--- src/rtl/isa_pkg.sv ---
// Shared ISA definitions for the writeback stage: opcodes, FSM states, default width.
package isa_pkg;

    localparam int unsigned W_DEFAULT = 8;

    typedef enum logic [3:0] {
        CMD_SHIFT = 4'h0,
        CMD_BR0   = 4'h1,
        CMD_BR1   = 4'h2,
        CMD_BR2   = 4'h3,
        CMD_LOAD  = 4'h4,
        CMD_STORE = 4'h5,
        CMD_PUSH  = 4'h6,
        CMD_POP   = 4'h7,
        CMD_AND   = 4'h8,
        CMD_OR    = 4'h9,
        CMD_XOR   = 4'hA,
        CMD_NOT   = 4'hB,
        CMD_ADD   = 4'hC,
        CMD_SUB   = 4'hD,
        CMD_NOP   = 4'hE,
        CMD_ACK   = 4'hF
    } alu_cmd_e;

    typedef enum logic {
        IDLE    = 1'b0,
        WAIT_LD = 1'b1
    } wb_state_e;

endpackage

--- src/rtl/wb_stack.sv ---
// LIFO operand stack: pointer-indexed array with full/empty guards, no wrap.
module wb_stack #(
    parameter int unsigned W           = 8,
    parameter int unsigned STACK_DEPTH = 8
) (
    input  logic         clk,
    input  logic         reset,
    input  logic         push,
    input  logic         pop,
    input  logic [W-1:0] din,
    output logic [W-1:0] top,
    output logic         empty,
    output logic         full,
    output logic         err_pulse
);

    localparam int unsigned PtrW = $clog2(STACK_DEPTH);
    localparam logic [PtrW:0] FullCnt = (PtrW + 1)'(STACK_DEPTH);

    logic [W-1:0]    mem_q [STACK_DEPTH];
    logic [PtrW:0]   count_q, count_d;
    logic [PtrW-1:0] wr_ptr, rd_ptr;
    logic            do_push, do_pop;

    // Count == DEPTH has zero low bits, so the write pointer is only used when not full.
    assign wr_ptr    = count_q[PtrW-1:0];
    assign rd_ptr    = count_q[PtrW-1:0] - PtrW'(1);
    assign empty     = (count_q == '0);
    assign full      = (count_q == FullCnt);
    assign top       = mem_q[rd_ptr];
    assign do_push   = push && !full;
    assign do_pop    = pop && !empty;
    assign err_pulse = (push && full) || (pop && empty);

    // Next count: guarded increment/decrement.
    always_comb begin
        count_d = count_q;
        if (do_push) begin
            count_d = count_q + 1'b1;
        end else if (do_pop) begin
            count_d = count_q - 1'b1;
        end
    end

    // Occupancy register.
    always_ff @(posedge clk or posedge reset) begin
        if (reset) begin
            count_q <= '0;
        end else begin
            count_q <= count_d;
        end
    end

    // Entry storage; contents are don't-care until written.
    always_ff @(posedge clk) begin
        if (do_push) begin
            mem_q[wr_ptr] <= din;
        end
    end

endmodule

--- src/rtl/acc_writeback.sv ---
// Writeback stage: accumulator, carry, zero/parity flags, load handshake, stack and done flag.
module acc_writeback
    import isa_pkg::*;
#(
    parameter int unsigned W           = W_DEFAULT,
    parameter int unsigned STACK_DEPTH = 8
) (
    input  logic         clk,
    input  logic         reset,
    input  logic         wb_valid,
    input  logic [3:0]   alu_cmd,
    input  logic [W-1:0] alu_result,
    input  logic         alu_cout,
    input  logic         mem_rvalid,
    input  logic [W-1:0] mem_rdata,
    output logic [W-1:0] acc,
    output logic         carry,
    output logic         flag_zero,
    output logic         flag_pari,
    output logic         busy,
    output logic         stack_empty,
    output logic         stack_full,
    output logic         stack_err,
    output logic         done
);

    wb_state_e    state_q, state_d;
    alu_cmd_e     cmd;
    logic [W-1:0] acc_q, acc_d, commit_val, stack_top;
    logic         carry_q, carry_d, zero_q, zero_d, pari_q, pari_d;
    logic         err_q, err_d, done_q, done_d;
    logic         commit_en, push, pop, err_pulse;

    assign cmd = alu_cmd_e'(alu_cmd);

    wb_stack #(
        .W          (W),
        .STACK_DEPTH(STACK_DEPTH)
    ) u_stack (
        .clk      (clk),
        .reset    (reset),
        .push     (push),
        .pop      (pop),
        .din      (alu_result),
        .top      (stack_top),
        .empty    (stack_empty),
        .full     (stack_full),
        .err_pulse(err_pulse)
    );

    // Next-state: command decode in IDLE, load return in WAIT_LD, shared commit path.
    always_comb begin
        state_d    = state_q;
        acc_d      = acc_q;
        carry_d    = carry_q;
        zero_d     = zero_q;
        pari_d     = pari_q;
        done_d     = done_q;
        commit_en  = 1'b0;
        commit_val = alu_result;
        push       = 1'b0;
        pop        = 1'b0;

        unique case (state_q)
            IDLE: begin
                if (wb_valid) begin
                    case (cmd)
                        CMD_SHIFT, CMD_ADD, CMD_SUB: begin
                            commit_en = 1'b1;
                            carry_d   = alu_cout;
                        end
                        CMD_AND, CMD_OR, CMD_XOR, CMD_NOT: begin
                            commit_en = 1'b1;
                        end
                        CMD_LOAD: state_d = WAIT_LD;
                        CMD_PUSH: push = 1'b1;
                        CMD_POP: begin
                            pop = 1'b1;
                            if (!stack_empty) begin
                                commit_en  = 1'b1;
                                commit_val = stack_top;
                            end
                        end
                        CMD_ACK: done_d = 1'b1;
                        default: ;  // branches, store, no-op: flags hold
                    endcase
                end
            end
            WAIT_LD: begin
                if (mem_rvalid) begin
                    commit_en  = 1'b1;
                    commit_val = mem_rdata;
                    state_d    = IDLE;
                end
            end
            default: state_d = IDLE;
        endcase

        if (commit_en) begin
            acc_d  = commit_val;
            zero_d = (commit_val == '0);
            pari_d = ^commit_val;
        end

        err_d = err_q | err_pulse;
    end

    // Architectural state registers.
    always_ff @(posedge clk or posedge reset) begin
        if (reset) begin
            state_q <= IDLE;
            acc_q   <= '0;
            carry_q <= 1'b0;
            zero_q  <= 1'b1;
            pari_q  <= 1'b0;
            err_q   <= 1'b0;
            done_q  <= 1'b0;
        end else begin
            state_q <= state_d;
            acc_q   <= acc_d;
            carry_q <= carry_d;
            zero_q  <= zero_d;
            pari_q  <= pari_d;
            err_q   <= err_d;
            done_q  <= done_d;
        end
    end

    assign acc       = acc_q;
    assign carry     = carry_q;
    assign flag_zero = zero_q;
    assign flag_pari = pari_q;
    assign busy      = (state_q == WAIT_LD);
    assign stack_err = err_q;
    assign done      = done_q;

endmodule

--- config.mk ---
export PLATFORM = asap7
export DESIGN_NAME = acc_writeback
export DESIGN_NICKNAME = d
export VERILOG_FILES = /design/src/rtl/isa_pkg.sv /design/src/rtl/wb_stack.sv /design/src/rtl/acc_writeback.sv
export SDC_FILE = /design/constraint.sdc
export NUM_CORES = 1
export LEC_CHECK = 0
export ABC_AREA = 1
export BUFFER_PORTS_ARGS = -buffer_cell BUFx4_ASAP7_75t_R
export CORE_AREA = 1 1 14.1 14.3
export CORNER = TC
export CTS_BUF_LIST = BUFx8_ASAP7_75t_R
export CTS_CLUSTER_DIAMETER = 40
export CTS_CLUSTER_SIZE = 10
export DETAILED_ROUTE_END_ITERATION = 10
export DIE_AREA = 0 0 15.1 15.3
export PLACE_DENSITY_LB_ADDON = 0.05
export SLEW_MARGIN = 20
export SYNTH_ARGS = -nofsm -noshare
export SYNTH_HDL_FRONTEND = slang
export SYNTH_HIERARCHICAL = 1
export SYNTH_MINIMUM_KEEP_SIZE = 0
export SYNTH_SLANG_ARGS = --single-unit
--- constraint.sdc ---
# times in ps, capacitances in fF
create_clock -name clk -period 540 [get_ports clk]
set_input_delay 108 -clock clk [delete_from_list [all_inputs] [get_ports clk]]
set_output_delay 108 -clock clk [all_outputs]
set_load 0.5 [all_outputs]
; ---- Yosys cells after proc, flatten, opt, wreduce, memory -nomap -nowiden
; Memories as Yosys holds them, arrays and structs flattened.
; Index checks and enable logic that the tools add are counted.
[totals]
input_bits = 25
romBits = 0
ff_bits = 18
out_inout_bits = 16
n_memories = 1
elab_cells = 65
latch_bits = 0
ram_bits = 64
[classes]
muxes = 24
mul = 0
addsub = 3
shift = 0
magnitude_cmp = 0
eq_ne = 11
bitwise = 2
reduce_logical = 16
div_mod_pow = 0
[mem_list]
columns = memory, words, word_bits, read_ports, rd_clocked_by_memory_dff, wr, line
row1 = u_stack.mem_q, 8, 8, 1, 0, 1, wb_stack.sv:20  ; logic [W-1:0] mem_q [STACK_DEPTH];
[op_table]
columns = operator, n
row1 = $eq 4x4->1 const B, 8
row2 = $mux 8, 4
row3 = $pmux 8 s2, 1
row4 = $mux 1, 14
row5 = $eq 4x3->1 const B, 3
row6 = $logic_not 4->1, 2
row7 = $logic_not 8->1, 1
row8 = $mux 4, 2
row9 = $reduce_xor 8->1, 1
row10 = $reduce_or 7->1, 1
row11 = $pmux 1 s2, 3
row12 = $reduce_and 3->1, 2
row13 = $add 4x1->4 const B, 1
row14 = $logic_and 1x1->1, 4
row15 = $sub 4x1->4 const B, 1
row16 = $reduce_or 3->1, 1
row17 = $sub 3x1->3 const B, 1
row18 = $logic_not 1->1, 2
row19 = $reduce_bool 2->1, 1
row20 = $logic_or 1x1->1, 1
row21 = $not 1->1, 1
row22 = $or 1x1->1, 1

; ---- Longest topological paths before layout
; Gate-level depths: netlist (run 1).
[depth]
word_depth = 7
mapped_depth = 14

; ---- By module
; Netlist (run 1), hierarchy kept.
[modules_own_cells]
columns = module, cells_each, seq_area_each_um2, area_per_inst_um2, instances
row1 = wb_stack, 395, 20.179, 49.659, 1
row2 = acc_writeback, 133, 5.307, 17.350, 1

; ---- Worst setup path before layout (run 1)
; OpenSTA, ideal clock, no wires.
[synth_timing]
path_kind = flip-flop to flip-flop
from = register u_stack.count_q[1]
to = register pari_q, in the netlist flag_pari
path_stages_with_launch = 14
path_slack_ps = 125.1
n_path_buf = 2
synth_period_minus_slack_ps = 414.9
setup_time_ps = 22.9
arrival_time_ps = 392.0
cell_sequence = DFFASRHQNx1 > BUFx3 > BUFx2 > OR3x1 > OA211x2 > AOI21x1 > INVx1 > OA21x2 > OAI21x1 > AOI21x1 > XOR2x2 > XOR2x2 > XOR2x1 > AOI21x1
[synth_via]
elab_chain_len = 7
elab_cells_between_ends = 12
[synth_rtl]
columns = item, line
row1 = from (decl), wb_stack.sv:21  ; logic [PtrW:0] count_q, count_d;
row2 = from (signal assigned), wb_stack.sv:50  ; count_q <= count_d;
row3 = $sub 3x1->3, wb_stack.sv:27  ; assign rd_ptr = count_q[PtrW-1:0] - PtrW'(1);
row4 = $mem_v2 8x8, n/a
row5 = named net stack_top[6], acc_writeback.sv:29  ; logic [W-1:0] acc_q, acc_d, commit_val, stack_top;
row6 = $mux 8, acc_writeback.sv:79  ; if (!stack_empty) begin
row7 = $mux 8, acc_writeback.sv:67  ; case (cmd)
row8 = $mux 8, acc_writeback.sv:66  ; if (wb_valid) begin
row9 = $pmux 8 s2, acc_writeback.sv:64  ; unique case (state_q)
row10 = $reduce_xor 8->1, acc_writeback.sv:102  ; pari_d = ^commit_val;
row11 = to (signal assigned), acc_writeback.sv:123  ; pari_q <= pari_d;
row12 = to (decl), acc_writeback.sv:30  ; logic carry_q, carry_d, zero_q, zero_d, pari_q, pari_d;
; The timed path passes the listed nets, and every way through them passes these cells.
; A chain may end at the register's enable or synchronous reset.

; ---- Final worst setup path (run 1)
[layout_timing]
from = register u_stack.count_q[0]
to = register pari_q, in the netlist flag_pari
; The elaborated chain is that of the path after synthesis.

==> results of run 1 <==
==> synth_stat cells, drive strengths merged, types with 10 or more instances <==
cell type / number
OR3: 41
OAI21: 20
AO21: 78
DFFHQN: 64
INV: 69
AOI21: 21
NOR2: 85
BUF: 33
XOR2: 10
NAND2: 23
AOI22: 12
DFFASRHQN: 18
==> worst max path at each step <==
stage / end / slack (ps)
2_1_floorplan: flag_pari$_DFFE_PP0P_ / 125
6_report: flag_pari$_DFFE_PP0P_ / 83
3_3_place_gp: flag_pari$_DFFE_PP0P_ / 87
5_1_grt: flag_pari$_DFFE_PP0P_ / 68
4_1_cts: flag_pari$_DFFE_PP0P_ / 83
3_5_place_dp: flag_pari$_DFFE_PP0P_ / 80
==> layer usage <==
layer / vias up / track usage, %
M2: 2505 / 19.11
M5: 0 / 2.308
M6: 0 / 0
M3: 179 / 14.53
M7: - / 0
M1: 1806 / -
M4: 31 / 1.488
==> kinds of logic (layout without fill, tap and decap cells) <==
group | count (synthesis) | count (layout)
simple gates | 187 | 187
flops | 82 | 82
compound gates | 144 | 144
xor+xnor | 10 | 10
other cells | 2 | 18
buf+inv | 102 | 132
fa+ha+maj | 1 | 1
==> state kept, by name, indices dropped and copies added, names as in the netlist <==
signal           count
acc                  8
busy                 1
carry                1
done                 1
flag_pari            1
flag_zero            1
stack_err            1
u_stack/count_q      4
u_stack/mem_q       64
==> cell type report <==
cell class,count,share of cell area [%]
Tap cell,96,3.797
Multi-Input combinational cell,342,46.44
Timing Repair Buffer,47,6.369
Clock buffer,11,2.611
Clock inverter,5,0.6131
Sequential cell,82,34.57
Tie cell,18,1.068
Inverter,69,4.529
==> power groups by stage <==
stage	clock network, uW	registers, uW	logic (uW)
2_1_floorplan	0	328	373
3_3_place_gp	0	345	407
3_5_place_dp	0	345	407
4_1_cts	146	338	409
5_1_grt	152	342	428
6_report	144	338	406
==> through the flow <==
| step | cells | cell area (um2) |
|---|---|---|
| 4_1_cts | 670 | 73.72 |
| 3_3_place_gp | 654 | 71.34 |
| 5_1_grt | 670 | 73.72 |
| 6_report | 670 | 73.72 |
| 2_1_floorplan | 544 | 67.71 |
| 3_5_place_dp | 654 | 71.34 |
==> impl_results.md, run 1 <==
* Buf/Inv on CP at 2
* Die area at approximately 230 um2
* MaxCap Viol Count at 0
* DRC at 0
* # clock sinks at 82
* CP max stage cell: DFFASRHQNx1
* Synth area leader: DFFHQNx1
* Sequential share of the synthesized area at 38.03%
* First-pass DRT Iterations at 4
* Initial Util at 39.57%
* Min Hold Slack at 57.68 ps
* CP arrival at about 500 ps
* Die Wd at 15.10 um
* Commonest non-fill, non-tap cell in the layout: NOR2x1
* Util after Layout at a little over two fifths
* Peak supply drop at 3396 uV
* Top routing layer used: M5
* Ys async rst share at between 20% and 30%
* Postcts setup bufs at 0
* DR WL M4 at ~74 um
* Gp weighted congestion at 0.5561
* Setup TNS at 0 ps
* Worst Hold Endpoint: flag_zero$_DFFE_PP1P_
* Part of the power in registers at 38.1%
* Comb pwr share at ~46%
* Final setup viols at 0
* CTS root buf: BUFx8
* Post-Place Worst Slack at 80.48 ps
* Distinct cells, synth at 41
* Worst path depth at 13
* CP cell instances: AND2x2 > XOR2x2 > INVx4 > AND5x1 > AOI21x1 > INVx1 > OA21x2 > OAI21x1 > AOI21x1 > XOR2x2 > XOR2x2 > XOR2x1 > AOI21x1
* Synth top area cells: DFFHQNx1 28%, NOR2x1 10%, DFFASRHQNx1 10%, AO21x1 9.9%, OR3x1 5.4%
* Reg2Reg Depth at 13
* Largest net degree at the start of global routing at 27
* CTS tree: done
* Cell Int Power at 557.6 uW
* Number of global-route vias before repair at around 4100
* Congestion Overflow GR at 0
* Clock group share of total power at 16.2%
* Psw at 330.4 uW
* Top FF cell, synth: DFFHQNx1
* First-pass GRT wire length at 2.184 mm
* Area Growth Syn to Fin at 10.01%
* Synthesized area at 67.01 um2
* Diodes inserted at 0
* Fin crit period at 456.9 ps
* Top delay family on crit path: XOR/XNOR gates
* Worst R2R End: flag_pari$_DFFE_PP0P_
* Outcome: finished clean
* Layout filler cell count at 888
* Worst-skew pair later-pin latency at 54 ps
* Antenna Nets Post-Route at 0
* Via count at 4521
* Crit Path Max Fanout at 9
* Worst-Margin Slew at 162.9 ps
* Yosys warns at 33
* Reg2reg start: u_stack/count_q[0]$_DFFE_PP0P_
* CTS buffer count at 9
* Worst setup SP type: register
* Die extent in y at 15.30 um
* Setup crit end kind: register
* R2R Setup Slk at just over 80 ps
* DP HPWL at 1.020 mm
* Final Net Count at 594
* Clk_skew at 3.024 ps
* Total power at 888.0 uW
* CTS clock-pin slew for the worst setup and hold paths at 18 ps
* Hold path startpoint: flag_zero$_DFFE_PP1P_
* Switching Fraction at roughly 37%
* M3 Wirelength at between 600 and 700 um
* Most frequent cells in the layout: 80 x NOR2x1, 76 x AO21x1, 64 x DFFHQNx1
* IO Pins at 41
* Post-synthesis compound-gate area fraction at 22.30%
* Share of layout cells above drive strength 1 at 19.16%
* F_max at 2188 MHz
* Post-synthesis simple-gate area fraction at 26.17%
* Cells after Synth at 528
* Yosys top cell area share at approximately 28%
* Register area at between 20 and 30 um2
* Port Buffers at 40
* Row Count at 48
* Number of vias per cell at 6.748
* CTS hold repair buffers at 0
* DR iter-0 viols at 168
* All-layer global routing usage at 7.681%
* Max incr delay on CP at roughly 110 ps
* Routed len/inst at between 2 and 2.5 um
* Max Slew Vio Count at 0
* M2 WL at 648 um
* Depth of the CTS H-tree at 3
* Synthesized flop and latch total at 82
* Worst path required time at around 580 ps
* Leak at 0.05876 uW
* Hold Path Stages at 1
* Multi-input logic area at around 34 um2
* Core box area at 169.4 um2
* Unrepaired setup endpoints after global routing: no
* Clock buffer depth at 2
* Hold WC Path Type: reg -> reg
* Fin crit share at approximately 85%
* Final hold violation count at 0
* Setup CP Type: reg -> reg
* Critical path launch point: u_stack/count_q[0]$_DFFE_PP0P_
* Setup ws final at 83.06 ps
* Post-CTS sizing at 0
* Syn avg cell area at 0.1269 um2
* Detailed Route WL at 1.414 mm
* Slew headroom at 49.09%
* Adder-cell area share of the yosys netlist at 0.1958%
* Largest family of logic cells by synthesized area: simple AND/OR/NAND/NOR gates
* XOR/XNOR share of the synthesized area at 2.415%
* Total power divided by cell area at between 10000 and 15000 nW/um2
Power figures use the tool's default switching activity.
==> run 2, diff against run 1 <==
clock period = 420 ps   (was 540 ps; I/O delays follow)
==> run 2 against run 1 <==
Against the previous run:
- clock power grew 24%
- highest routed layer unchanged
- sequential power increased by 26%
- critical path depth did not move
- via count up 1.6%
- non-clock buffer count grew 12
- sequential share of layout area is 0.49 points lower
- fmax rose by 14%
- critical path type unchanged
- wire length rose by 0.42%
- worst hold slack worse by 17 ps
- count of clock-buffer cells in the layout unchanged
- sequential cell count unchanged
- clock skew is 0.83 ps higher
==> impl_results.md, run 2 (synthesis gave the netlist of run 1 again) <==
* Outcome: finished clean
* IO Pins at 41
* Die area at 231.0 um2
* Fin area at 74.78 um2
* F_max at roughly 2500 MHz
* Unrepaired setup endpoints after global routing: no
* DP HPWL at 1.059 mm
* Comb pwr share at 47.5%
* Via count at 4593
* Final setup viols at 0
* Post-DP Area at 72.51 um2
* Number of global-route vias before repair at ~4100
* Clk_skew at 3.850 ps
* Post-CTS sizing at 0
* Layout filler cell count at 897
* Leak at 0.06076 uW
* Psw at between 400 and 500 uW
* # clock sinks at 82
* Number of vias per cell at 6.735
* R2R Setup Slk at 19 ps
* Commonest non-fill, non-tap cell in the layout: NOR2x1
* Detailed Route WL at 1.420 mm
* CP arrival at ~440 ps
* Clock buffer depth at 2
* CTS tree: done
* Switching Fraction at a little under two fifths
* Port Buffers at 40
* CTS hold repair buffers at 0
* Gp weighted congestion at roughly 0.54
* Most flops, register: u_stack/mem_q
* Peak supply drop at around 3800 uV
* First-pass DRT Iterations at 3
* Core box area at between 150 and 200 um2
* Row Count at 48
* Initial Util at 39.57%
* Most frequent cells in the layout: 80 x NOR2x1, 76 x AO21x1, 64 x DFFHQNx1
* Routed len/inst at 2.082 um
* Depth of the CTS H-tree at 3
* All-layer global routing usage at 7.765%
* Clock group share of total power at 15.5%
* Final Net Count at between 600 and 700
* Hold WC Path Type: in -> async
* Congestion Overflow GR at 0
* Max reg flops at 64
* Cell Int Power at roughly 730 uW
* Worst-Margin Slew at around 150 ps
* DR iter-0 viols at 108
* Worst-skew pair later-pin latency at 55 ps
* Slew headroom at 53.88%
* Postcts setup bufs at 0
* Setup CP Type: reg -> reg
* Fin crit share at 95.59%
* Area Growth Syn to Fin at 11.60%
* Largest net degree at the start of global routing at 27
* Fin crit period at around 400 ps
* MaxCap Viol Count at 0
* Crit Path Max Fanout at 19
* Total power at approximately 1100 uW
* Setup TNS at 0 ps
* CTS buffer count at 9
* Reg2Reg Depth at 13
* Worst path required time at 455 ps
* Min Hold Slack at ~41 ps
* DRC at 0
* Setup crit end kind: register
* Total power divided by cell area at 15380 nW/um2
* Share of layout cells above drive strength 1 at 20.65%
* CTS clock-pin slew for the worst setup and hold paths at 17 ps
* CTS root buf: BUFx8
* Max Slew Vio Count at 0
* Die extent in y at 15.30 um
* Antenna Nets Post-Route at 0
* Worst setup SP type: register
* Final hold violation count at 0
* Die Wd at 15.10 um
* Diodes inserted at 0
* First-pass GRT wire length at 2.219 mm
* Part of the power in registers at 37.0%
## run 2: path summary, 6_finish.rpt
kind,from,endpoint
max reg2reg,u_stack/count_q[0]$_DFFE_PP0P_,flag_pari$_DFFE_PP0P_
max,u_stack/count_q[0]$_DFFE_PP0P_,flag_pari$_DFFE_PP0P_
max in group asynchronous,reset,flag_zero$_DFFE_PP1P_
min in group clk,flag_zero$_DFFE_PP1P_,flag_zero$_DFFE_PP1P_
min,reset,u_stack/count_q[3]$_DFFE_PP0P_
min reg2reg,flag_zero$_DFFE_PP1P_,flag_zero$_DFFE_PP1P_
## run 2: final cells by class
| cell class | instances | area, um2 | share of cell area, % |
|---|---|---|---|
| flip-flops and latches | 82 | 25.49 | 34.08 |
| tie cells | 18 | 0.7873 | 1.053 |
| well taps | 96 | 2.799 | 3.743 |
| clock inverters | 5 | 0.3499 | 0.4679 |
| repair buffers | 59 | 5.861 | 7.838 |
| multi-input cells | 342 | 34.23 | 45.78 |
| inverters | 69 | 3.339 | 4.465 |
| clock buffers | 11 | 1.925 | 2.574 |
## run 2: routing by layer
metal	wire (um)	GRT usage (%)	vias to the layer above
M1	-	-	1830
M2	656	19.12	2558
M3	664	14.65	171
M4	66	1.710	34
M5	33	2.435	0
M6	0	0	0
M7	0	0	-
## run 2: stage by stage
step	setup WS (ps)	std cells	util [%]
final	18.51	682	44.15
after global routing	3.372	682	44.15
after CTS	17.87	682	44.15
after detailed placement	16.14	666	42.81
after global placement	18.56	666	42.81
after floorplan	5.076	544	-
## run 2: power by group through the flow
stage | clock (uW) | sequential (uW) | combinational, uW
after global routing | 189 | 430 | 575
after detailed placement | 0 | 434 | 548
after CTS | 182 | 426 | 550
final | 179 | 425 | 546
after floorplan | 0 | 422 | 480
after global placement | 0 | 434 | 547
## run 2: critical path, cell delays in order (launching register included)
cell	delay (ps)
DFFASRHQNx1	61
BUFx6f	29
BUFx3	36
OR3x1	35
OA211x2	38
AOI21x1	13
INVx1	9
OA21x2	24
OAI21x1	13
AOI21x1	14
XOR2x2	38
XOR2x2	28
XOR2x1	25
AOI21x1	12
